[config.mk]
export PLATFORM = ihp-sg13g2
export DESIGN_NAME = rv32m_muldiv_flat
export DESIGN_NICKNAME = d
export VERILOG_FILES = /design/src/rtl/rv32m_pkg.sv /design/src/rtl/rv32m_muldiv_if.sv /design/src/rtl/rv32m_div_iter.sv /design/src/rtl/rv32m_muldiv.sv /design/src/flat_wrapper.sv
export SDC_FILE = /design/constraint.sdc
export NUM_CORES = 2
export LEC_CHECK = 0
export CELL_PAD_IN_SITES_DETAIL_PLACEMENT = 0
export CELL_PAD_IN_SITES_GLOBAL_PLACEMENT = 2
export CORE_MARGIN = 20
export CORE_UTILIZATION = 44
export DETAILED_ROUTE_END_ITERATION = 8
export DONT_BUFFER_PORTS = 1
export PLACE_DENSITY_LB_ADDON = 0.1
export SLEW_MARGIN = 10
export SYNTH_ARGS = -nofsm -noshare
export SYNTH_HDL_FRONTEND = slang
export SYNTH_SLANG_ARGS = --single-unit
[constraint.sdc]
create_clock -name i_clk -period 8.3 [get_ports i_clk]
set_clock_uncertainty 0.1 [all_clocks]
set_input_delay 1.66 -clock i_clk [delete_from_list [all_inputs] [get_ports i_clk]]
set_output_delay 1.66 -clock i_clk [all_outputs]
set_load 0.05 [all_outputs]
[src/rtl/rv32m_pkg.sv]
// Shared RV32M definitions: funct3 encodings, unit state, and sign helper.
// Imported by the multiply/divide unit and its interface.
package rv32m_pkg;

    localparam int unsigned MAX_W = 64;

    localparam logic [2:0] OP_MUL    = 3'b000;
    localparam logic [2:0] OP_MULH   = 3'b001;
    localparam logic [2:0] OP_MULHSU = 3'b010;
    localparam logic [2:0] OP_MULHU  = 3'b011;
    localparam logic [2:0] OP_DIV    = 3'b100;
    localparam logic [2:0] OP_DIVU   = 3'b101;
    localparam logic [2:0] OP_REM    = 3'b110;
    localparam logic [2:0] OP_REMU   = 3'b111;

    typedef enum logic [1:0] {
        ST_IDLE,
        ST_MUL,
        ST_DIV,
        ST_DONE
    } state_t;

    // Two's-complement negate when the caller flags the value as signed-negative.
    // Callers zero-extend into MAX_W and truncate the return back to their width.
    function automatic logic [MAX_W-1:0] abs_if_signed(input logic [MAX_W-1:0] x,
                                                       input logic             neg);
        return neg ? (~x + MAX_W'(1)) : x;
    endfunction

endpackage

[src/rtl/rv32m_muldiv_if.sv]
// Request/response handshake bundle between the EX stage and the mul/div unit.
interface rv32m_muldiv_if #(
    parameter int unsigned WIDTH     = 32,
    parameter int unsigned TAG_WIDTH = 5
);
    logic                 i_valid;
    logic                 o_ready;
    logic [2:0]           i_op;
    logic [WIDTH-1:0]     i_rs1_data;
    logic [WIDTH-1:0]     i_rs2_data;
    logic [TAG_WIDTH-1:0] i_tag;
    logic                 i_flush;
    logic                 o_valid;
    logic                 i_ready;
    logic [WIDTH-1:0]     o_result;
    logic [TAG_WIDTH-1:0] o_tag;

    modport master (
        output i_valid, i_op, i_rs1_data, i_rs2_data, i_tag, i_flush, i_ready,
        input  o_ready, o_valid, o_result, o_tag
    );

    modport slave (
        input  i_valid, i_op, i_rs1_data, i_rs2_data, i_tag, i_flush, i_ready,
        output o_ready, o_valid, o_result, o_tag
    );
endinterface

[src/rtl/rv32m_div_iter.sv]
// Unsigned radix-2 restoring divider: one quotient bit per cycle after start.
// done stays high once WIDTH iterations have completed, until the next start.
module rv32m_div_iter #(
    parameter int unsigned WIDTH = 32
) (
    input  logic             clk,
    input  logic             rst,
    input  logic             start,
    input  logic [WIDTH-1:0] dividend,
    input  logic [WIDTH-1:0] divisor,
    output logic             done,
    output logic [WIDTH-1:0] quotient,
    output logic [WIDTH-1:0] remainder
);
    localparam int unsigned CNT_W = $clog2(WIDTH + 1);

    logic [CNT_W-1:0] cnt;
    logic             active;
    logic [WIDTH-1:0] divisor_q;
    logic [WIDTH:0]   shifted;
    logic [WIDTH:0]   diff;

    // Top bit of diff is the borrow: set means the trial subtraction failed.
    always_comb begin
        shifted = {remainder, quotient[WIDTH-1]};
        diff    = shifted - {1'b0, divisor_q};
        done    = active && (cnt == '0);
    end

    always_ff @(posedge clk) begin
        if (rst) begin
            cnt       <= '0;
            active    <= 1'b0;
            divisor_q <= '0;
            quotient  <= '0;
            remainder <= '0;
        end else if (start) begin
            cnt       <= CNT_W'(WIDTH);
            active    <= 1'b1;
            divisor_q <= divisor;
            quotient  <= dividend;
            remainder <= '0;
        end else if (cnt != '0) begin
            cnt <= cnt - CNT_W'(1);
            if (!diff[WIDTH]) begin
                remainder <= diff[WIDTH-1:0];
                quotient  <= {quotient[WIDTH-2:0], 1'b1};
            end else begin
                remainder <= shifted[WIDTH-1:0];
                quotient  <= {quotient[WIDTH-2:0], 1'b0};
            end
        end
    end
endmodule

[src/rtl/rv32m_muldiv.sv]
// RV32M execute unit: fixed-latency multiply, iterative divide with fast paths,
// single operation in flight, valid/ready on both sides, tag pass-through, flush.
module rv32m_muldiv
    import rv32m_pkg::*;
#(
    parameter int unsigned WIDTH       = 32,
    parameter int unsigned MUL_LATENCY = 2,
    parameter int unsigned TAG_WIDTH   = 5
) (
    input logic         i_clk,
    input logic         i_rst,
    rv32m_muldiv_if.slave bus
);
    localparam int unsigned CNT_W    = (MUL_LATENCY > 2) ? $clog2(MUL_LATENCY - 1) : 1;
    localparam int unsigned MUL_LAST = (MUL_LATENCY > 1) ? MUL_LATENCY - 2 : 0;
    localparam logic [WIDTH-1:0] MOST_NEG = {1'b1, {(WIDTH-1){1'b0}}};

    state_t               state;
    logic [CNT_W-1:0]     cnt;
    logic [2:0]           op_q;
    logic [WIDTH-1:0]     a_q;
    logic [WIDTH-1:0]     b_q;
    logic [TAG_WIDTH-1:0] tag_q;
    logic                 valid_q;
    logic [WIDTH-1:0]     result_q;

    logic             accept, in_signed, in_rem, div_zero, div_ovf, div_special, div_start;
    logic             div_done, sgn_q, rem_q;
    logic [WIDTH-1:0] special_res, dvd_abs, dvs_abs, quo, rem, q_fix, r_fix;

    // Low bits of the 2*WIDTH product are the same for any extension, so MUL
    // shares the MULH/MULHSU extension choice.
    function automatic logic [WIDTH-1:0] mul_fn(input logic [2:0]       op,
                                                input logic [WIDTH-1:0] a,
                                                input logic [WIDTH-1:0] b);
        logic [2*WIDTH-1:0] ae;
        logic [2*WIDTH-1:0] be;
        logic [2*WIDTH-1:0] p;
        ae = {{WIDTH{(op != OP_MULHU) & a[WIDTH-1]}}, a};
        be = {{WIDTH{(op == OP_MULH) & b[WIDTH-1]}}, b};
        p  = ae * be;
        return (op == OP_MUL) ? p[WIDTH-1:0] : p[2*WIDTH-1:WIDTH];
    endfunction

    always_comb begin
        accept      = bus.i_valid && (state == ST_IDLE) && !bus.i_flush;
        in_signed   = (bus.i_op == OP_DIV) || (bus.i_op == OP_REM);
        in_rem      = (bus.i_op == OP_REM) || (bus.i_op == OP_REMU);
        div_zero    = (bus.i_rs2_data == '0);
        div_ovf     = in_signed && (bus.i_rs1_data == MOST_NEG) && (bus.i_rs2_data == '1);
        div_special = div_zero || div_ovf;
        special_res = div_zero ? (in_rem ? bus.i_rs1_data : '1)
                               : (in_rem ? '0 : bus.i_rs1_data);
        div_start   = accept && bus.i_op[2] && !div_special;
        dvd_abs     = WIDTH'(abs_if_signed(MAX_W'(bus.i_rs1_data), in_signed && bus.i_rs1_data[WIDTH-1]));
        dvs_abs     = WIDTH'(abs_if_signed(MAX_W'(bus.i_rs2_data), in_signed && bus.i_rs2_data[WIDTH-1]));
        sgn_q       = (op_q == OP_DIV) || (op_q == OP_REM);
        rem_q       = (op_q == OP_REM) || (op_q == OP_REMU);
        // Quotient negative when signs differ; remainder follows the dividend.
        q_fix       = WIDTH'(abs_if_signed(MAX_W'(quo), sgn_q && (a_q[WIDTH-1] ^ b_q[WIDTH-1])));
        r_fix       = WIDTH'(abs_if_signed(MAX_W'(rem), sgn_q && a_q[WIDTH-1]));
    end

    rv32m_div_iter #(.WIDTH(WIDTH)) u_div (
        .clk       (i_clk),
        .rst       (i_rst),
        .start     (div_start),
        .dividend  (dvd_abs),
        .divisor   (dvs_abs),
        .done      (div_done),
        .quotient  (quo),
        .remainder (rem)
    );

    always_ff @(posedge i_clk) begin
        if (i_rst) begin
            state    <= ST_IDLE;
            cnt      <= '0;
            op_q     <= '0;
            a_q      <= '0;
            b_q      <= '0;
            tag_q    <= '0;
            valid_q  <= 1'b0;
            result_q <= '0;
        end else if (bus.i_flush) begin
            state   <= ST_IDLE;
            valid_q <= 1'b0;
        end else begin
            case (state)
                ST_IDLE: begin
                    if (accept) begin
                        op_q  <= bus.i_op;
                        a_q   <= bus.i_rs1_data;
                        b_q   <= bus.i_rs2_data;
                        tag_q <= bus.i_tag;
                        cnt   <= '0;
                        if (!bus.i_op[2]) begin
                            if (MUL_LATENCY == 1) begin
                                result_q <= mul_fn(bus.i_op, bus.i_rs1_data, bus.i_rs2_data);
                                valid_q  <= 1'b1;
                                state    <= ST_DONE;
                            end else begin
                                state <= ST_MUL;
                            end
                        end else if (div_special) begin
                            result_q <= special_res;
                            valid_q  <= 1'b1;
                            state    <= ST_DONE;
                        end else begin
                            state <= ST_DIV;
                        end
                    end
                end
                ST_MUL: begin
                    if (cnt == CNT_W'(MUL_LAST)) begin
                        result_q <= mul_fn(op_q, a_q, b_q);
                        valid_q  <= 1'b1;
                        state    <= ST_DONE;
                    end else begin
                        cnt <= cnt + CNT_W'(1);
                    end
                end
                ST_DIV: begin
                    if (div_done) begin
                        result_q <= rem_q ? r_fix : q_fix;
                        valid_q  <= 1'b1;
                        state    <= ST_DONE;
                    end
                end
                ST_DONE: begin
                    if (bus.i_ready) begin
                        valid_q <= 1'b0;
                        state   <= ST_IDLE;
                    end
                end
                default: state <= ST_IDLE;
            endcase
        end
    end

    assign bus.o_ready  = (state == ST_IDLE);
    assign bus.o_valid  = valid_q;
    assign bus.o_result = result_q;
    assign bus.o_tag    = tag_q;
endmodule
[src/flat_wrapper.sv]
// flat-port wrapper written by rule: the top's interface ports become plain ports
module rv32m_muldiv_flat import rv32m_pkg::*;
#(
    parameter int unsigned WIDTH       = 32,
    parameter int unsigned MUL_LATENCY = 2,
    parameter int unsigned TAG_WIDTH   = 5
)
  (i_clk, i_rst, bus_i_valid, bus_i_op, bus_i_rs1_data, bus_i_rs2_data, bus_i_tag, bus_i_flush, bus_i_ready, bus_o_ready, bus_o_valid, bus_o_result, bus_o_tag);
  rv32m_muldiv_if #(.WIDTH(WIDTH), .TAG_WIDTH(TAG_WIDTH)) bus_i ();
  input logic i_clk;
  input logic i_rst;
  input wire logic [$bits(bus_i.i_valid)-1:0] bus_i_valid;
  input wire logic [$bits(bus_i.i_op)-1:0] bus_i_op;
  input wire logic [$bits(bus_i.i_rs1_data)-1:0] bus_i_rs1_data;
  input wire logic [$bits(bus_i.i_rs2_data)-1:0] bus_i_rs2_data;
  input wire logic [$bits(bus_i.i_tag)-1:0] bus_i_tag;
  input wire logic [$bits(bus_i.i_flush)-1:0] bus_i_flush;
  input wire logic [$bits(bus_i.i_ready)-1:0] bus_i_ready;
  output wire logic [$bits(bus_i.o_ready)-1:0] bus_o_ready;
  output wire logic [$bits(bus_i.o_valid)-1:0] bus_o_valid;
  output wire logic [$bits(bus_i.o_result)-1:0] bus_o_result;
  output wire logic [$bits(bus_i.o_tag)-1:0] bus_o_tag;
  assign bus_i.i_valid = bus_i_valid;
  assign bus_i.i_op = bus_i_op;
  assign bus_i.i_rs1_data = bus_i_rs1_data;
  assign bus_i.i_rs2_data = bus_i_rs2_data;
  assign bus_i.i_tag = bus_i_tag;
  assign bus_i.i_flush = bus_i_flush;
  assign bus_i.i_ready = bus_i_ready;
  assign bus_o_ready = bus_i.o_ready;
  assign bus_o_valid = bus_i.o_valid;
  assign bus_o_result = bus_i.o_result;
  assign bus_o_tag = bus_i.o_tag;
  rv32m_muldiv #(.WIDTH(WIDTH), .MUL_LATENCY(MUL_LATENCY), .TAG_WIDTH(TAG_WIDTH)) u_core (.i_clk(i_clk), .i_rst(i_rst), .bus(bus_i));
endmodule
==> reports/results.tsv <==
stage	metric	value	unit
floorplanning	die width	581.2	um
logic_synthesis	average size of a mapped cell	10.89	um^2
logic_synthesis	XOR/XNOR share of the synthesized area	0.2665	
setup_path	CP max stage delay	0.55	ns
timing	Total Neg Setup Slack	0	ns
cts	Clock Sinks	210	
finish	FF+latch area	10290	um^2
global_routing	largest net degree at the start of global routing	175	
route	Vias per Instance	6.500	
status	run status	finished, final reports clean	
pwr	Seq pwr share	0.364	
route	Metal3 WL	169300	um
setup_path	Critical Path AT	7.01	ns
finish	synthesis-to-finish area growth	-6.090	%
route	Post-DRT Antenna Nets	0	
pwr	leakage	10860	nW
cts	PostCTS Resize Cnt	0	
floorplanning	io pins	116	
floorplanning	Initial Utilization	0.4438	
pwr	Psw	1.797	mW
timing	period utilization	0.8386	
route	routed vias	73740	
setup_path	CP delay by family, top	compound AO/OA/AOI/OAI gates	
timing	highest clock rate	143.7	MHz
timing	Final Hold Vio Count	0	
pwr	pwr/cell area	38.16	nW/um^2
pwr	Tot Pwr	4.618	mW
logic_synthesis	Synth area leaders	xnor2_1 20%, nand2_1 12%, o21ai_1 8.4%	
hold_path	Hold Crit Class	reg -> reg	
cts	Setup Buffers After CTS	0	
logic_synthesis	main combinational cell family by area after synthesis	simple AND/OR/NAND/NOR gates	
logic_synthesis	cells after synthesis	11830	
timing	final setup violation count	0	
floorplanning	die area	337800	um^2
placed_design	GPL Wtd Cong	0.5355	
route	highest routed metal layer	Metal5	
logic_synthesis	multiplexer share of the synthesized area	0.003379	
finish	share of cells above drive strength 1	0.008023	
setup_path	Slowest-stage cell, CP	o21ai_1	
timing	slew margin rel.	0.5740	
setup_path	WP data required	8.35	ns
pwr	Clk pwr share	0.211	
finish	fin nets	11420	
cts	Root Buffer	buf_16	
cts	CTS buffer count	32	
logic_synthesis	simple-gate portion of the synthesized area	0.3044	
route	initial DRC count	4597	
setup_path	Most common cell on crit path	o21ai_1	
logic_synthesis	synth unique cells	40	
pwr	Pint	2.810	mW
floorplanning	tap cells	0	
route	First-pass DRT Iterations	5	
setup_path	Setup CP Type	reg -> reg	
job	max-cap violations	0	
finish	Multi-input gate area	100100	um^2
finish	count of non-filler cells in the finished layout	11340	
pwr	Sw Ratio	0.3892	
pwr	Logic pwr share	0.425	
global_routing	grt total ovfl	0	
cts	clock tree buffer depth	3	
cts	TritonCTS clock tree	done	
pwr	largest vdd supply drop	5.406	mV
route	Metal2 Wirelength	171800	um
global_routing	All-Layer GR Usage	0.1326	
setup_path	crit end category	flip-flop	
placed_design	Cells after DPL	11310	
setup_path	Critical Path Fanout Max	8	
logic_synthesis	Seq cells post-synth	210	
route	Metal4 WL	19450	um
global_routing	first-pass GRT wire length	517900	um
timing	final max-slew violation count	0	
placed_design	number of port buffers	0	
global_routing	antenna violations before repair	2	
floorplanning	Die H	581.2	um
logic_synthesis	synth warn	1	
route	drt wl/cell	31.84	um
timing	RSZ-0062 raised after global routing	no	
timing	max-fanout violation count	0	
logic_synthesis	Syn Std Cell Area	128900	um^2
timing	Period minus WS final	6.961	ns
finish	# fillers	19420	
placed_design	DP Wirelength	311900	um
logic_synthesis	post-synth top area share	0.1992	
logic_synthesis	sequential area share after synthesis	0.07984	
floorplanning	cell row count	142	
logic_synthesis	Compound-Gate Fraction of Synth Area	0.2022	
route	Post-Route WL	361200	um
setup_path	CP Launch Type	flip-flop	
cts	depth of the CTS H-tree	2	
logic_synthesis	Yosys top cell by area	xnor2_1	
cts	clock slew at reported path FFs	0.03	ns
floorplanning	core footprint	290400	um^2
cts	later-pin clock latency in the skew report	0.28	ns
setup_path	Worst Path Buf+Inv	3	
route	DR DRC count	0	
cts	# hold bufs at CTS	0	
timing	Worst-Margin Slew	1.068	ns
global_routing	vias in the first global route	68310	
-- flip-flops by register name (all words and copies together) (netlist names) --
register,cells
u_core.a_q,32
u_core.b_q,32
u_core.bus.o_result,32
u_core.u_div.divisor_q,32
u_core.u_div.quotient,32
u_core.u_div.remainder,32
u_core.u_div.cnt,6
u_core.bus.o_tag,5
u_core.op_q,3
u_core.state,2
u_core.bus.o_valid,1
u_core.u_div.active,1
-- synth_stat cells (all sizes together) --
cell,number
nor4,30
and3,80
inv,304
nand2b,239
xnor2,1768
nor2,834
a221oi,102
a21oi,819
or4,11
or3,78
nand3,234
or2,254
a21o,250
xor2,598
nor2b,167
nor3,189
and4,21
buf,1533
tiehi,1
nand2,2046
nand3b,37
nand4,222
and2,301
dfrbpq,210
o21ai,1191
mux2,24
a22oi,288
-- through the flow --
stage          area [um^2]    util  hold slack (ns)  setup slack (ns)
5_1_grt             121000  0.4167           0.2230            0.7285
6_report            121000  0.4168           0.2061             1.339
3_3_place_gp        119500  0.4114           0.1958             1.560
4_1_cts             121000  0.4167           0.2071             1.450
3_5_place_dp        119500  0.4114           0.2012             1.511
2_1_floorplan       130400       -           0.1761             2.887
-- area by class of cell --
cell class,instances,share of cell area
timing repair buffer,800,0.04886
antenna,2,0.00008996
sequential,210,0.08501
clock buffer,34,0.01274
multi-input combinational,9783,0.8270
clock inverter,1,0.00004498
tie,210,0.01259
inverter,304,0.01370
-- layer usage --
layer,up-vias,GRT usage
Metal1,37210,-
Metal3,2362,0.2281
Metal2,34100,0.3038
Metal4,58,0.005182
Metal5,-,0.0002092
-- cells by family after synthesis --
logic type / count (synthesis)
AOI/OAI and AO/OA: 2650
other: 1
muxes: 24
xor gates and xnor gates: 2366
and+or+nand+nor: 4743
buffers and inverters: 1837
DFF: 210
-- tightest hold or removal path, stage by stage (launching register included) --
cell      delay, ns
dfrbpq_1       0.18
a21oi_1        0.07
nor2_1         0.03
-- worst paths after layout --
kind	start	end	slack (ns)	depth (start not counted)
setup reg to reg	u_core.a_q[7]	u_core.bus.o_result[24]	1.34	35
hold reg to reg	u_core.u_div.divisor_q[4]	u_core.u_div.divisor_q[4]	0.21	2
setup / recovery	u_core.a_q[7]	u_core.bus.o_result[24]	1.34	35
hold / removal	u_core.u_div.divisor_q[4]	u_core.u_div.divisor_q[4]	0.21	2
-- cell usage in the layout (no fill, tap or decap), types with 249 or more instances in the layout --
cell | netlist | final
o21ai_1 | 1191 | 1191
inv_1 | 302 | 303
and2_1 | 301 | 301
a21o_1 | 249 | 249
xor2_1 | 598 | 598
a21oi_1 | 811 | 811
buf_1 | 921 | 769
xnor2_1 | 1768 | 1768
a22oi_1 | 288 | 288
nor2_1 | 831 | 831
or2_1 | 254 | 254
nand2_1 | 2042 | 2042
-- power by group through the flow --
stage	Combinational, mW	Clock (mW)	Sequential (mW)
6_report	1.96	0.977	1.68
5_1_grt	2.16	1.01	1.69
4_1_cts	1.95	0.967	1.68
3_5_place_dp	1.94	0	1.69
3_3_place_gp	1.92	0	1.69
2_1_floorplan	1.68	0	1.56
Power figures use the tool's default switching activity.
